<file path="src/rtl/mmio_pkg.sv">
// Shared definitions for the memory-mapped I/O bridge: slave address map,
// FSM state encoding and the address-match helper used by the decoder.
package mmio_pkg;

    localparam int NUM_SLAVES_DEFAULT     = 4;
    localparam int TIMEOUT_CYCLES_DEFAULT = 15;

    // Slave order: 0 = data RAM, 1 = led_mmap, 2 = switch input, 3 = timer
    localparam logic [31:0] SLAVE_BASE [NUM_SLAVES_DEFAULT] = '{
        32'h0000_0000, 32'h8000_0000, 32'h8000_0010, 32'h8000_0020
    };
    localparam logic [31:0] SLAVE_MASK [NUM_SLAVES_DEFAULT] = '{
        32'hFFFF_C000, 32'hFFFF_FFF0, 32'hFFFF_FFF0, 32'hFFFF_FFF0
    };

    typedef enum logic [1:0] {
        IDLE   = 2'd0,
        ACCESS = 2'd1,
        RESP   = 2'd2,
        ERR    = 2'd3
    } state_e;

    typedef enum logic {
        OP_READ  = 1'b0,
        OP_WRITE = 1'b1
    } op_e;

    function automatic logic slave_match(input logic [31:2] addr, input int idx);
        return ((addr & SLAVE_MASK[idx][31:2]) == SLAVE_BASE[idx][31:2]);
    endfunction

endpackage

</file>
<file path="src/rtl/mmio_decoder.sv">
// Combinational address decoder: reports whether any slave claims the word
// address and which one, with the lowest index winning on overlap.
module mmio_decoder
    import mmio_pkg::*;
#(
    parameter int NUM_SLAVES = NUM_SLAVES_DEFAULT,
    parameter int SEL_W      = (NUM_SLAVES > 1) ? $clog2(NUM_SLAVES) : 1
) (
    input  logic [31:2]      addr,
    output logic             hit,
    output logic [SEL_W-1:0] sel
);

    // Scan from the top index down so the lowest matching slave is kept last
    always_comb begin
        hit = 1'b0;
        sel = '0;
        for (int i = NUM_SLAVES - 1; i >= 0; i--) begin
            hit = hit | slave_match(addr, i);
            sel = slave_match(addr, i) ? SEL_W'(i) : sel;
        end
    end

endmodule

</file>
<file path="src/rtl/mmio_reg.sv">
// Generic enabled register with synchronous active-high clear.
module mmio_reg #(
    parameter int WIDTH = 32
) (
    input  logic             clk,
    input  logic             reset,
    input  logic             en,
    input  logic [WIDTH-1:0] d,
    output logic [WIDTH-1:0] q
);

    // Load on enable, otherwise hold
    always_ff @(posedge clk) begin
        if (reset) begin
            q <= '0;
        end else if (en) begin
            q <= d;
        end else begin
            q <= q;
        end
    end

endmodule

</file>
<file path="src/rtl/mmio_bridge.sv">
// Core data-port to memory-mapped peripheral bridge: decodes, strobes one
// slave, waits for its ready with a timeout, and reports bus errors.
module mmio_bridge
    import mmio_pkg::*;
#(
    parameter int NUM_SLAVES     = NUM_SLAVES_DEFAULT,
    parameter int TIMEOUT_CYCLES = TIMEOUT_CYCLES_DEFAULT
) (
    input  logic                     clk,
    input  logic                     reset,
    input  logic                     cpu_re,
    input  logic                     cpu_we,
    input  logic [31:2]              cpu_addr,
    input  logic [31:0]              cpu_wd,
    output logic [31:0]              cpu_rd,
    output logic                     cpu_stall,
    output logic                     cpu_err,
    output logic [31:2]              err_addr,
    output logic [NUM_SLAVES-1:0]    s_re,
    output logic [NUM_SLAVES-1:0]    s_we,
    output logic [31:2]              s_addr,
    output logic [31:0]              s_wd,
    input  logic [NUM_SLAVES*32-1:0] s_rd,
    input  logic [NUM_SLAVES-1:0]    s_ready
);

    localparam int SEL_W = (NUM_SLAVES > 1) ? $clog2(NUM_SLAVES) : 1;
    localparam int CNT_W = (TIMEOUT_CYCLES > 1) ? $clog2(TIMEOUT_CYCLES) : 1;
    localparam logic [CNT_W-1:0] CNT_LAST = CNT_W'(TIMEOUT_CYCLES - 1);

    state_e             state_r;
    state_e             state_nxt_s;
    logic [31:2]        addr_r;
    logic [31:0]        wd_r;
    op_e                op_r;
    logic [SEL_W-1:0]   sel_r;
    logic [CNT_W-1:0]   cnt_r;
    logic [CNT_W-1:0]   cnt_nxt_s;
    logic               latch_s;
    logic               dec_hit_s;
    logic [SEL_W-1:0]   dec_sel_s;
    logic               rd_en_s;
    logic [31:0]        rd_d_s;
    logic [31:0]        rd_q_r;
    logic               err_en_s;

    mmio_decoder #(
        .NUM_SLAVES (NUM_SLAVES),
        .SEL_W      (SEL_W)
    ) u_dec (
        .addr (cpu_addr),
        .hit  (dec_hit_s),
        .sel  (dec_sel_s)
    );

    mmio_reg #(.WIDTH(32)) u_rd_q (
        .clk   (clk),
        .reset (reset),
        .en    (rd_en_s),
        .d     (rd_d_s),
        .q     (rd_q_r)
    );

    mmio_reg #(.WIDTH(30)) u_err_addr (
        .clk   (clk),
        .reset (reset),
        .en    (err_en_s),
        .d     (addr_r),
        .q     (err_addr)
    );

    assign s_addr = addr_r;
    assign s_wd   = wd_r;

    // FSM state register
    always_ff @(posedge clk) begin
        if (reset) begin
            state_r <= IDLE;
        end else begin
            state_r <= state_nxt_s;
        end
    end

    // Request capture and timeout counter
    always_ff @(posedge clk) begin
        if (reset) begin
            addr_r <= '0;
            wd_r   <= '0;
            op_r   <= OP_READ;
            sel_r  <= '0;
            cnt_r  <= '0;
        end else begin
            if (latch_s) begin
                addr_r <= cpu_addr;
                wd_r   <= cpu_wd;
                op_r   <= cpu_we ? OP_WRITE : OP_READ;
                sel_r  <= dec_sel_s;
            end else begin
                addr_r <= addr_r;
                wd_r   <= wd_r;
                op_r   <= op_r;
                sel_r  <= sel_r;
            end
            cnt_r <= cnt_nxt_s;
        end
    end

    // Next-state, strobes and core-side handshake
    always_comb begin
        state_nxt_s = state_r;
        cnt_nxt_s   = cnt_r;
        latch_s     = 1'b0;
        rd_en_s     = 1'b0;
        rd_d_s      = '0;
        err_en_s    = 1'b0;
        cpu_stall   = 1'b0;
        cpu_err     = 1'b0;
        cpu_rd      = '0;
        s_re        = '0;
        s_we        = '0;
        case (state_r)
            IDLE: begin
                cpu_stall = cpu_re | cpu_we;
                if (cpu_re | cpu_we) begin
                    latch_s     = 1'b1;
                    state_nxt_s = dec_hit_s ? ACCESS : ERR;
                end else begin
                    state_nxt_s = IDLE;
                end
            end
            ACCESS: begin
                cpu_stall = 1'b1;
                if (op_r == OP_WRITE) begin
                    s_we[sel_r] = 1'b1;
                end else begin
                    s_re[sel_r] = 1'b1;
                end
                if (s_ready[sel_r]) begin
                    rd_en_s     = 1'b1;
                    rd_d_s      = (op_r == OP_WRITE) ? 32'h0000_0000 : s_rd[sel_r*32 +: 32];
                    cnt_nxt_s   = '0;
                    state_nxt_s = RESP;
                end else if (cnt_r == CNT_LAST) begin
                    cnt_nxt_s   = '0;
                    state_nxt_s = ERR;
                end else begin
                    cnt_nxt_s   = cnt_r + CNT_W'(1);
                    state_nxt_s = ACCESS;
                end
            end
            RESP: begin
                cpu_rd      = rd_q_r;
                state_nxt_s = IDLE;
            end
            ERR: begin
                cpu_err     = 1'b1;
                err_en_s    = 1'b1;
                state_nxt_s = IDLE;
            end
            default: begin
                state_nxt_s = IDLE;
            end
        endcase
    end

endmodule

</file>
<file path="config.mk">
export PLATFORM = asap7
export DESIGN_NAME = mmio_bridge
export DESIGN_NICKNAME = d
export VERILOG_FILES = /design/src/rtl/mmio_pkg.sv /design/src/rtl/mmio_decoder.sv /design/src/rtl/mmio_reg.sv /design/src/rtl/mmio_bridge.sv
export SDC_FILE = /design/constraint.sdc
export NUM_CORES = 1
export LEC_CHECK = 0
export BUFFER_PORTS_ARGS = -buffer_cell BUFx2_ASAP7_75t_R
export CORE_MARGIN = 1
export CORE_UTILIZATION = 45
export CORNER = WC
export CTS_BUF_LIST = BUFx8_ASAP7_75t_R BUFx16f_ASAP7_75t_R
export CTS_CLUSTER_DIAMETER = 50
export DETAILED_ROUTE_END_ITERATION = 12
export PLACE_DENSITY = 0.75
export SYNTH_ARGS = -nofsm -noshare
export SYNTH_HDL_FRONTEND = slang
export SYNTH_HIERARCHICAL = 1
export SYNTH_MINIMUM_KEEP_SIZE = 0
export SYNTH_SLANG_ARGS = --single-unit
</file>
<file path="constraint.sdc">
# times in ps, capacitances in fF
create_clock -name clk -period 1064 [get_ports clk]
set_clock_uncertainty 15 [all_clocks]
set_input_delay 53.2 -clock clk [delete_from_list [all_inputs] [get_ports clk]]
set_output_delay 53.2 -clock clk [all_outputs]
set_load 1 [all_outputs]
</file>
==> results of run 1 <==
[repair_timing]
item | CTS | global route
resized for setup | 0 | 0
hold endpoints to repair | 2 | 1
hold buffers | 3 | 1
setup buffers | 0 | 0
[cells in the mapped netlist]
library cell  count
AOI211x1          2
XOR2x2            2
BUFx12f           8
BUFx3            27
BUFx6f           11
OAI21x1           1
OR4x1            10
AND2x2           66
AO32x1            1
OA211x2         103
AO21x1           65
NOR2x1            2
OR2x2           154
OA22x2            1
NOR3x1            3
AND3x1           42
AOI21x1          63
DFFHQNx1        133
XNOR2x2           1
INVx1           136
OR2x4             4
AND2x4            1
NAND2x1          69
OR3x1             3
OR5x1             2
AND4x1            1
BUFx2           130
OA21x2            5
[registers in the layout, indices dropped and copies added, names as in the netlist]
register	flops
s_wd	32
u_rd_q/q	32
s_addr	30
u_err_addr/q	30
cnt_r	4
sel_r	2
state_r	2
op_r	1
[worst max path at each step]
| stage | start | end | slack (ps) |
|---|---|---|---|
| 6_report | sel_r[0] | u_rd_q/q[29] | 264 |
| 5_1_grt | sel_r[0] | u_rd_q/q[29] | 231 |
| 4_1_cts | sel_r[0] | u_rd_q/q[1] | 282 |
| 3_5_place_dp | sel_r[0] | u_rd_q/q[29] | 294 |
| 3_3_place_gp | sel_r[0] | u_rd_q/q[29] | 305 |
| 2_1_floorplan | state_r[0] | u_rd_q/q[22] | 643 |
[where the power goes]
group / internal [mW] / switching [mW] / leakage [nW] / total (mW)
logic: 0.102 / 0.0946 / 1360 / 0.198
clock network: 0.104 / 0.0603 / 158 / 0.165
registers: 0.158 / 0.0196 / 359 / 0.178
[area by class of cell]
cell class	instances	area [sq um]	share of cell area
Multi-Input combinational cell	601	58.61	0.4175
Sequential cell	133	38.84	0.2767
Timing Repair Buffer	341	24.98	0.1779
Clock buffer	20	6.269	0.04466
Inverter	136	6.022	0.04289
Tap cell	118	3.441	0.02451
Clock inverter	11	2.231	0.01589
[routing by layer]
| metal | wire, microns | vias to the layer above | part of all wire | GRT usage |
|---|---|---|---|---|
| M1 | - | 3629 | - | - |
| M2 | 1065 | 4491 | 0.37 | 0.2145 |
| M3 | 1212 | 572 | 0.42 | 0.1816 |
| M4 | 296 | 255 | 0.10 | 0.04817 |
| M5 | 300 | 2 | 0.10 | 0.06616 |
| M6 | 0 | 0 | 0 | 0 |
| M7 | 0 | - | 0 | 0 |
[cells by family after synthesis]
group                  Yosys count  share of synthesized area
flip-flops                     133                     0.3262
buffers and inverters          312                     0.1808
AND/OR/NAND/NOR                357                     0.2678
AO/OA/AOI/OAI                  241                     0.2211
XOR/XNOR                         3                   0.004047
[through the flow]
stage	area (sq um)	total power, mW	util
floorplan	118.9	0.3734	-
global placement	131.6	0.3781	0.5099
detailed placement	131.6	0.3795	0.5099
CTS	140.3	0.5435	0.5437
global route	140.4	0.5593	0.5440
finish	140.4	0.5407	0.5440
[worst max-delay path, delay by kind of cell, from the launching register on]
kind / cells / cell delay (ps)
buffers and inverters: 2 / 256
flip-flops: 1 / 172
AND/OR/NAND/NOR: 3 / 164
AO/OA/AOI/OAI: 2 / 137
==> metrics.md, run 1 <==
| Metric | Value |
|---|---|
| Worst vdd ir | 0.001877 V |
| Die height | 18.25 microns |
| Cell variety after synth | 28 |
| Routed Antenna Nets | 0 |
| Pwr/cell area | 3851 nW/um^2 |
| Hold Path Class | in2reg |
| Share of cells above drive strength 1 | 0.5765 |
| Top cell type's share of synthesized area | 0.3262 |
| Crit Reg-Reg Startpoint | sel_r[0] |
| First-pass GRT wire length | 4419 microns |
| Syn nets | 1,244 |
| Path depth of the worst reg2reg path | 7 |
| Leakage power | 1881 nW |
| Placed insts | 1,325 |
| Slew @ Worst Pin | 303.6 ps |
| Initial core utilization | 0.4607 |
| Largest net degree at the start of global routing | 75 |
| Reg2reg end | u_rd_q/q[29] |
| Synth-to-layout area growth | 18.09% |
| Final setup margin | 264.5 ps |
| Core area | 258.1 sq um |
| GP Congestion | 0.5706 |
| CTS Buffer Depth | 2 |
| Vias per cell | 6.580 |
| Most frequent cells in the layout | BUFx2, OR2x2, INVx1, DFFHQNx1, OA211x2 |
| Remaining global-route overflow | 0 |
| DRC viols | 0 |
| Post-synthesis sequential area ratio | 0.3262 |
| Root buf cell | BUFx8 |
| CP Cell Sequence | INVx2 -> OA211x2 -> OR2x2 -> NOR2x1 -> BUFx3 -> OR2x4 -> AOI21x1 |
| Vias | 8,949 |
| Cell Area, Synth | 118.9 sq um |
| Crit end category | flip-flop |
| Worst Path Arrival | 883 ps |
| GRT Total Usage | 0.1027 |
| Antenna Cells | 0 |
| 1st-iter DRT viols | 263 |
| Pre-CTS WS | 293.6 ps |
| Post-DP HPWL | 2171 microns |
| Max stage delay on crit path | 172 ps |
| Most common cell after layout, fill and taps aside | BUFx2 |
| NumNets Final | 1,428 |
| Area leader, netlist | DFFHQNx1 |
| Full die area | 333.2 sq um |
| Largest cells by area after synthesis | DFFHQNx1, OR2x2, OA211x2 |
| Hold worst-path end | u_err_addr/q[5] |
| Setup CP Type | reg2reg |
| R2r setup slk | 264 ps |
| H-tree depth | 4 |
| Rows | 59 |
| Yosys warns | 35 |
| Final worst-path cycle share | 0.7514 |
| WL final | 2875 microns |
| Slowest library cell on the worst path | DFFHQNx2 |
| Max Fanout on Critical Path | 64 |
| Clock slew at reported path FFs | 20 ps |
| Post-route non-filler standard cell count | 1,360 |
| Minimum clock period | 799.5 ps |
| Cells after Synth | 1,046 |
| Final hold slack | 1.835 ps |
| Ports | 332 |
| Max_cap viols | 0 |
| RSZ-0062 raised after global routing | no |
| CTS buffer count | 17 |
| Worst-skew pair later-pin latency | 114 ps |
| Run status | completed |
| IO buf count | 331 |
| Final hold vios | 0 |
| DIE WIDTH | 18.25 microns |
| Setup_tns | 0 ps |
| Hold path depth | 2 |
| Flops & latches, synth | 133 |
| # fillers | 1,412 |
| Max-slew violation count | 0 |
| DRT Pass-1 Iters | 4 |
| Startpoint Class | flip-flop |
| Routed len/inst | 2.114 microns |
| Relative slew slack | 0.05127 |
| Final setup vio count | 0 |
| HP Start | reset |
| Mapped Avg Cell Area | 0.1137 sq um |
| CTS tree | built |
| Fmax | 1.251 GHz |
| Clock sink count | 133 |
| Vias in the first global route | 8,637 |
| Critical path required time | 1148 ps |
Note: power is estimated with default switching activity, not from simulation.
==> run 2, diff against run 1 <==
Settings changed: ABC_AREA set to 1, PLACE_DENSITY 0.75 to 0.77.
Clock period 1064 ps to 698 ps, I/O delays scaled along.
==> run 2 against run 1 <==
Against the previous run: synthesized area fell by 1.0%; sequential share of layout area is 3.5 points lower; core utilization grew 8.1 points; die area is 0.93% lower; clock-buffer cell count shrank 1; critical path type is now reg2out.
==> metrics.md, run 2 <==
| Metric | Value |
|---|---|
| Run status | completed |
| Share of cells above drive strength 1 | 0.6011 |
| Path depth of the worst reg2reg path | 6 |
| Slew @ Worst Pin | 283.1 ps |
| CTS tree | built |
| Cell variety after synth | 30 |
| Rows | 59 |
| DIE WIDTH | 18.17 microns |
| Post-DP HPWL | 2101 microns |
| End point of the critical path | cpu_err |
| CTS Buffer Depth | 2 |
| Setup CP Type | reg2out |
| NumNets Final | 1,589 |
| Worst vdd ir | 0.001934 V |
| CP most frequent cell | BUFx2 |
| Most frequent cell after synthesis | DFFHQNx1 |
| # fillers | 1,237 |
| RSZ-0062 raised after global routing | no |
| M2 WL | 1093 microns |
| Synth-to-layout area growth | 36.19% |
| H-tree depth | 4 |
| DRC viols | 0 |
| Minimum clock period | 618.9 ps |
| Final setup margin | 79.08 ps |
| Setup_tns | 0 ps |
| Crit. Startpoint | state_r[0] |
| Max stage delay on crit path | 113 ps |
| Cells after Synth | 916 |
| Final worst-path cycle share | 0.8867 |
| Leakage power | 2202 nW |
| Largest net degree at the start of global routing | 68 |
| Cell Area, Synth | 117.6 sq um |
| GP Congestion | 0.5674 |
| Flops & latches, synth | 133 |
| Slowest library cell on the worst path | BUFx2 |
| Most common cell after layout, fill and taps aside | BUFx2 |
| Power, Total | 0.6840 mW |
| Mapped Avg Cell Area | 0.1284 sq um |
| Pre-CTS WS | 166.3 ps |
| Clock sink count | 133 |
| Routed Antenna Nets | 0 |
| Final hold vios | 0 |
| Crit Reg-Reg Startpoint | state_r[1] |
| Utilization after layout | 0.6250 |
| Die height | 18.17 microns |
| Syn nets | 1,114 |
| Final setup vio count | 0 |
| Routed len/inst | 2.051 microns |
| Final hold slack | 0.1481 ps |
| CTS buffer count | 17 |
| Post-synthesis sequential area ratio | 0.3297 |
| Relative slew slack | 0.1153 |
| DRT Pass-1 Iters | 4 |
| Yosys warns | 35 |
| First-pass GRT wire length | 4834 microns |
| Worst Path Arrival | 569 ps |
| Ys flop type | DFFHQNx1 |
| Root buf cell | BUFx8 |
| Initial core utilization | 0.4589 |
| WL final | 3122 microns |
| Ports | 332 |
| Core area | 256.3 sq um |
| M3 routed WL | 1452 microns |
| Clock slew at reported path FFs | 20 ps |
| Area leader, netlist | DFFHQNx1 |
| Most frequent cells in the layout | BUFx2, DFFHQNx1, OA21x2, NOR2x1, INVx1 |
| Async SR Flop Fraction | 0 |
| Reg2reg end | u_rd_q/q[3] |
| M4 WL | 425 microns |
| Remaining global-route overflow | 0 |
| Max Fanout on Critical Path | 34 |
| Full die area | 330.1 sq um |
| CP Cell Sequence | BUFx2 -> NOR2x1 -> BUFx3 -> BUFx2 |
| Vias | 9,728 |
| Antenna Cells | 0 |
| Max-slew violation count | 0 |
| Critical path required time | 648 ps |
| Hold Path Class | in2reg |
| Largest cells by area after synthesis | DFFHQNx1, OA21x2, NAND2x2 |
| R2r setup slk | 156 ps |
| Max_cap viols | 0 |
| Top cell type's share of synthesized area | 0.3297 |
| 1st-iter DRT viols | 166 |
| Post-synth top cells | DFFHQNx1, OA21x2, NOR2x1 |
| GRT Total Usage | 0.1136 |
| IO buf count | 331 |
| Vias in the first global route | 9,686 |
| Vias per cell | 6.392 |
| Crit end category | primary output |
| Fmax | 1.616 GHz |
| Pwr/cell area | 4269 nW/um^2 |
| Startpoint Class | flip-flop |
| Worst-skew pair later-pin latency | 113 ps |
-- run 2: cell types whose count changed in the layout (fill, tap and decap cells not counted), sizes merged, moves of 65 or more --
cell   previous run  this run
AO21             65         0
OA21              5       131
OR2             158         0
NOR2              2       100
NAND2            69       145
BUF             361       541
OA211           103         0
-- run 2: worst min path at each step --
stage | from | endpoint | slack, ps | depth (start not counted)
after CTS | cpu_addr[22] | s_addr[22] | 0.01 | 4
after floorplan | cpu_addr[21] | s_addr[21] | 37 | 1
after detailed placement | cpu_wd[25] | s_wd[25] | 63 | 2
final | reset | u_err_addr/q[0] | 0.1 | 3
after global routing | cpu_addr[17] | s_addr[17] | 0.2 | 4
after global placement | cpu_wd[17] | s_wd[17] | 62 | 2
-- run 2: power breakdown --
group	total, mW	leakage [nW]	switching [mW]	internal [mW]
logic	0.218	1690	0.115	0.101
clock network	0.246	153	0.0934	0.152
registers	0.220	357	0.00871	0.211
total	0.684	2200	0.217	0.464
-- run 2: worst max-delay path: cells and delay by family (launching register included) --
family,cells,cell delay (ps)
buf+inv,3,267
flops,1,95
simple gates,1,80
-- run 2: kinds of logic (layout without fill, tap and decap cells) --
logic type / Yosys count / in the layout / synth area share
XOR/XNOR: 1 / 1 / 0.001363
buffers and inverters: 212 / 700 / 0.1399
flip-flops: 133 / 133 / 0.3297
AO/OA/AOI/OAI: 267 / 267 / 0.2564
AND/OR/NAND/NOR: 303 / 303 / 0.2726
-- run 2: layout make-up --
class / instances / area (sq um) / share of cell area
clock inverter: 13 / 1.983 / 0.01238
multi-input combinational: 571 / 62.40 / 0.3895
clock buffer: 19 / 5.949 / 0.03713
tap: 118 / 3.441 / 0.02148
sequential: 133 / 38.80 / 0.2422
inverter: 146 / 9.419 / 0.05879
timing repair buffer: 522 / 38.23 / 0.2386
-- run 2: what timing repair did --
| action | CTS | global route |
|---|---|---|
| setup buffers | 0 | 0 |
| hold buffers | 174 | 5 |
| hold endpoints to repair | 91 | 5 |
| gates resized for setup | 0 | 0 |
-- run 2: routing by layer --
metal / up-vias / GRT usage / part of all wire
M3: 644 / 0.2246 / 0.47
M6: 0 / 0 / 0
M1: 3876 / - / -
M4: 181 / 0.05608 / 0.14
M7: - / 0 / 0
M5: 0 / 0.03708 / 0.049
M2: 5027 / 0.2398 / 0.35
-- run 2: metrics by stage --
step                instance area (sq um)  std cells
floorplan                           117.6        916
global placement                    139.2       1311
detailed placement                  139.2       1311
CTS                                 159.9       1517
global route                        160.2       1522
finish                              160.2       1522
==> run 3, diff against run 2 <==
Settings changed: CTS_BUF_LIST BUFx8_ASAP7_75t_R BUFx16f_ASAP7_75t_R to BUFx8_ASAP7_75t_R, PLACE_DENSITY 0.77 to 0.76.
==> run 3 against run 2 <==
Against the previous run: setup slack gained 78 ps; sequential power is essentially flat; design area shrank 3.1%; critical path depth grew 2; maximum frequency grew 15%; core utilization shrank 2.0 points; via count shrank 3.0%; power shrank 14%; sequential share of layout area grew 0.78 points; first-iteration DRC count shrank 27%; global-route usage shrank 0.63 points; sequential cell count is the same; largest power group is now registers; highest routed layer unchanged.
==> metrics.md, run 3 (synthesized netlist as in run 2, its figures left out) <==
| Metric | Value |
|---|---|
| Routed Antenna Nets | 0 |
| CTS tree | built |
| Max_cap viols | 0 |
| Most common cell after layout, fill and taps aside | BUFx2 |
| Vias | 9,440 |
| Final setup vio count | 0 |
| Synth-to-layout area growth | 31.94% |
| Post-DP HPWL | 2068 microns |
| M4 WL | 427 microns |
| WL final | 2942 microns |
| H-tree depth | 4 |
| Max-slew violation count | 0 |
| Post-route cell area | 155.2 sq um |
| M3 routed WL | 1302 microns |
| Final hold vios | 0 |
| Remaining global-route overflow | 0 |
| Die height | 18.17 microns |
| DRC viols | 0 |
| Max Fanout on Critical Path | 26 |
| Antenna Cells | 0 |
| CTS buffer count | 17 |
| Relative slew slack | 0.1850 |
| Worst Path Arrival | 588 ps |
| Final worst-path cycle share | 0.7744 |
| CTS Buffer Depth | 2 |
| Worst-skew pair later-pin latency | 92 ps |
| Routed len/inst | 2.003 microns |
| Power, Total | 0.5898 mW |
| Pwr/cell area | 3800 nW/um^2 |
| Core area | 256.3 sq um |
| Full die area | 330.1 sq um |
| NumNets Final | 1,536 |
| Utilization after layout | 0.6055 |
| Largest net degree at the start of global routing | 66 |
| DP Area | 139.3 sq um |
| Vias per cell | 6.426 |
| Clock sink count | 133 |
| Initial core utilization | 0.4589 |
| First-pass GRT wire length | 4565 microns |
| Critical path required time | 746 ps |
| Minimum clock period | 540.5 ps |
| Crit end category | flip-flop |
| DRT Pass-1 Iters | 4 |
| RSZ-0062 raised after global routing | no |
| Most frequent cells in the layout | BUFx2, DFFHQNx1, OA21x2, NOR2x1, INVx1 |
| 1st-iter DRT viols | 122 |
| Startpoint Class | flip-flop |
| DIE WIDTH | 18.17 microns |
| Clock slew at reported path FFs | 27 ps |
| Setup_tns | 0 ps |
| GRT Total Usage | 0.1073 |
| Fmax | 1.850 GHz |
| Run status | completed |
| Post-CTS resize count | 0 |
| Share of cells above drive strength 1 | 0.5855 |
| Worst vdd ir | 0.001580 V |
| Vias in the first global route | 9,123 |
| Setup CP Type | reg2reg |
| Slew @ Worst Pin | 260.8 ps |
| Rows | 59 |
| GP Congestion | 0.5514 |
| IO buf count | 331 |
| Root buf cell | BUFx8 |
| Hold Path Class | in2reg |
| Ports | 332 |
| Leakage power | 2068 nW |
| M2 WL | 1042 microns |
## run 3: final cells by class
class	count	area [sq um]
fillers	1300	101.1
multi-input cells	571	62.40
flip-flops and latches	133	38.80
repair buffers	469	34.42
inverters	146	9.419
clock inverters	15	3.762
well taps	118	3.441
clock buffers	17	2.974
## run 3: stage by stage
stage,setup slack [ps],hold slack [ps],std cells
after global placement,178.8,62.33,1311
after CTS,162.9,9.456,1469
after global routing,142.0,8.077,1469
after floorplan,248.4,37.04,916
after detailed placement,170.3,62.58,1311
final,157.5,9.415,1469
## run 3: final timing paths
check | to | cells past startpoint | slack (ps) | from
worst min register to register | cnt_r[0] | 1 | 79 | cnt_r[0]
worst max register to register | u_rd_q/q[6] | 6 | 157 | state_r[1]
worst min-delay path | u_rd_q/q[8] | 2 | 9 | reset
worst max-delay path | u_rd_q/q[6] | 6 | 157 | state_r[1]
## run 3: timing repair
item                                    CTS  global route
hold endpoints to repair                 64             0
hold buffers                            126             0
endpoints found under the setup margin    0             0
setup buffers                             0             0
## run 3: report_power, final
| part | switching, mW | leakage [nW] | total, mW | internal, mW |
|---|---|---|---|---|
| sequential | 0.00869 | 357 | 0.219 | 0.210 |
| combinational | 0.111 | 1620 | 0.204 | 0.0917 |
| clock | 0.0881 | 89.4 | 0.167 | 0.0784 |
## run 3: metal layers
metal / share of wire / up-vias / track usage
M4: 0.15 / 188 / 0.05488
M5: 0.058 / 0 / 0.03931
M7: 0 / - / 0
M3: 0.44 / 671 / 0.2012
M6: 0 / 0 / 0
M1: - / 3770 / -
M2: 0.35 / 4811 / 0.2340
## run 3: critical path, stage by stage, from the launching register on
cell and delay [ps]:
DFFHQNx1 113, INVx2 25, NOR2x1 91, AND2x2 96, BUFx3 104, NAND2x1 34, AOI21x1 20
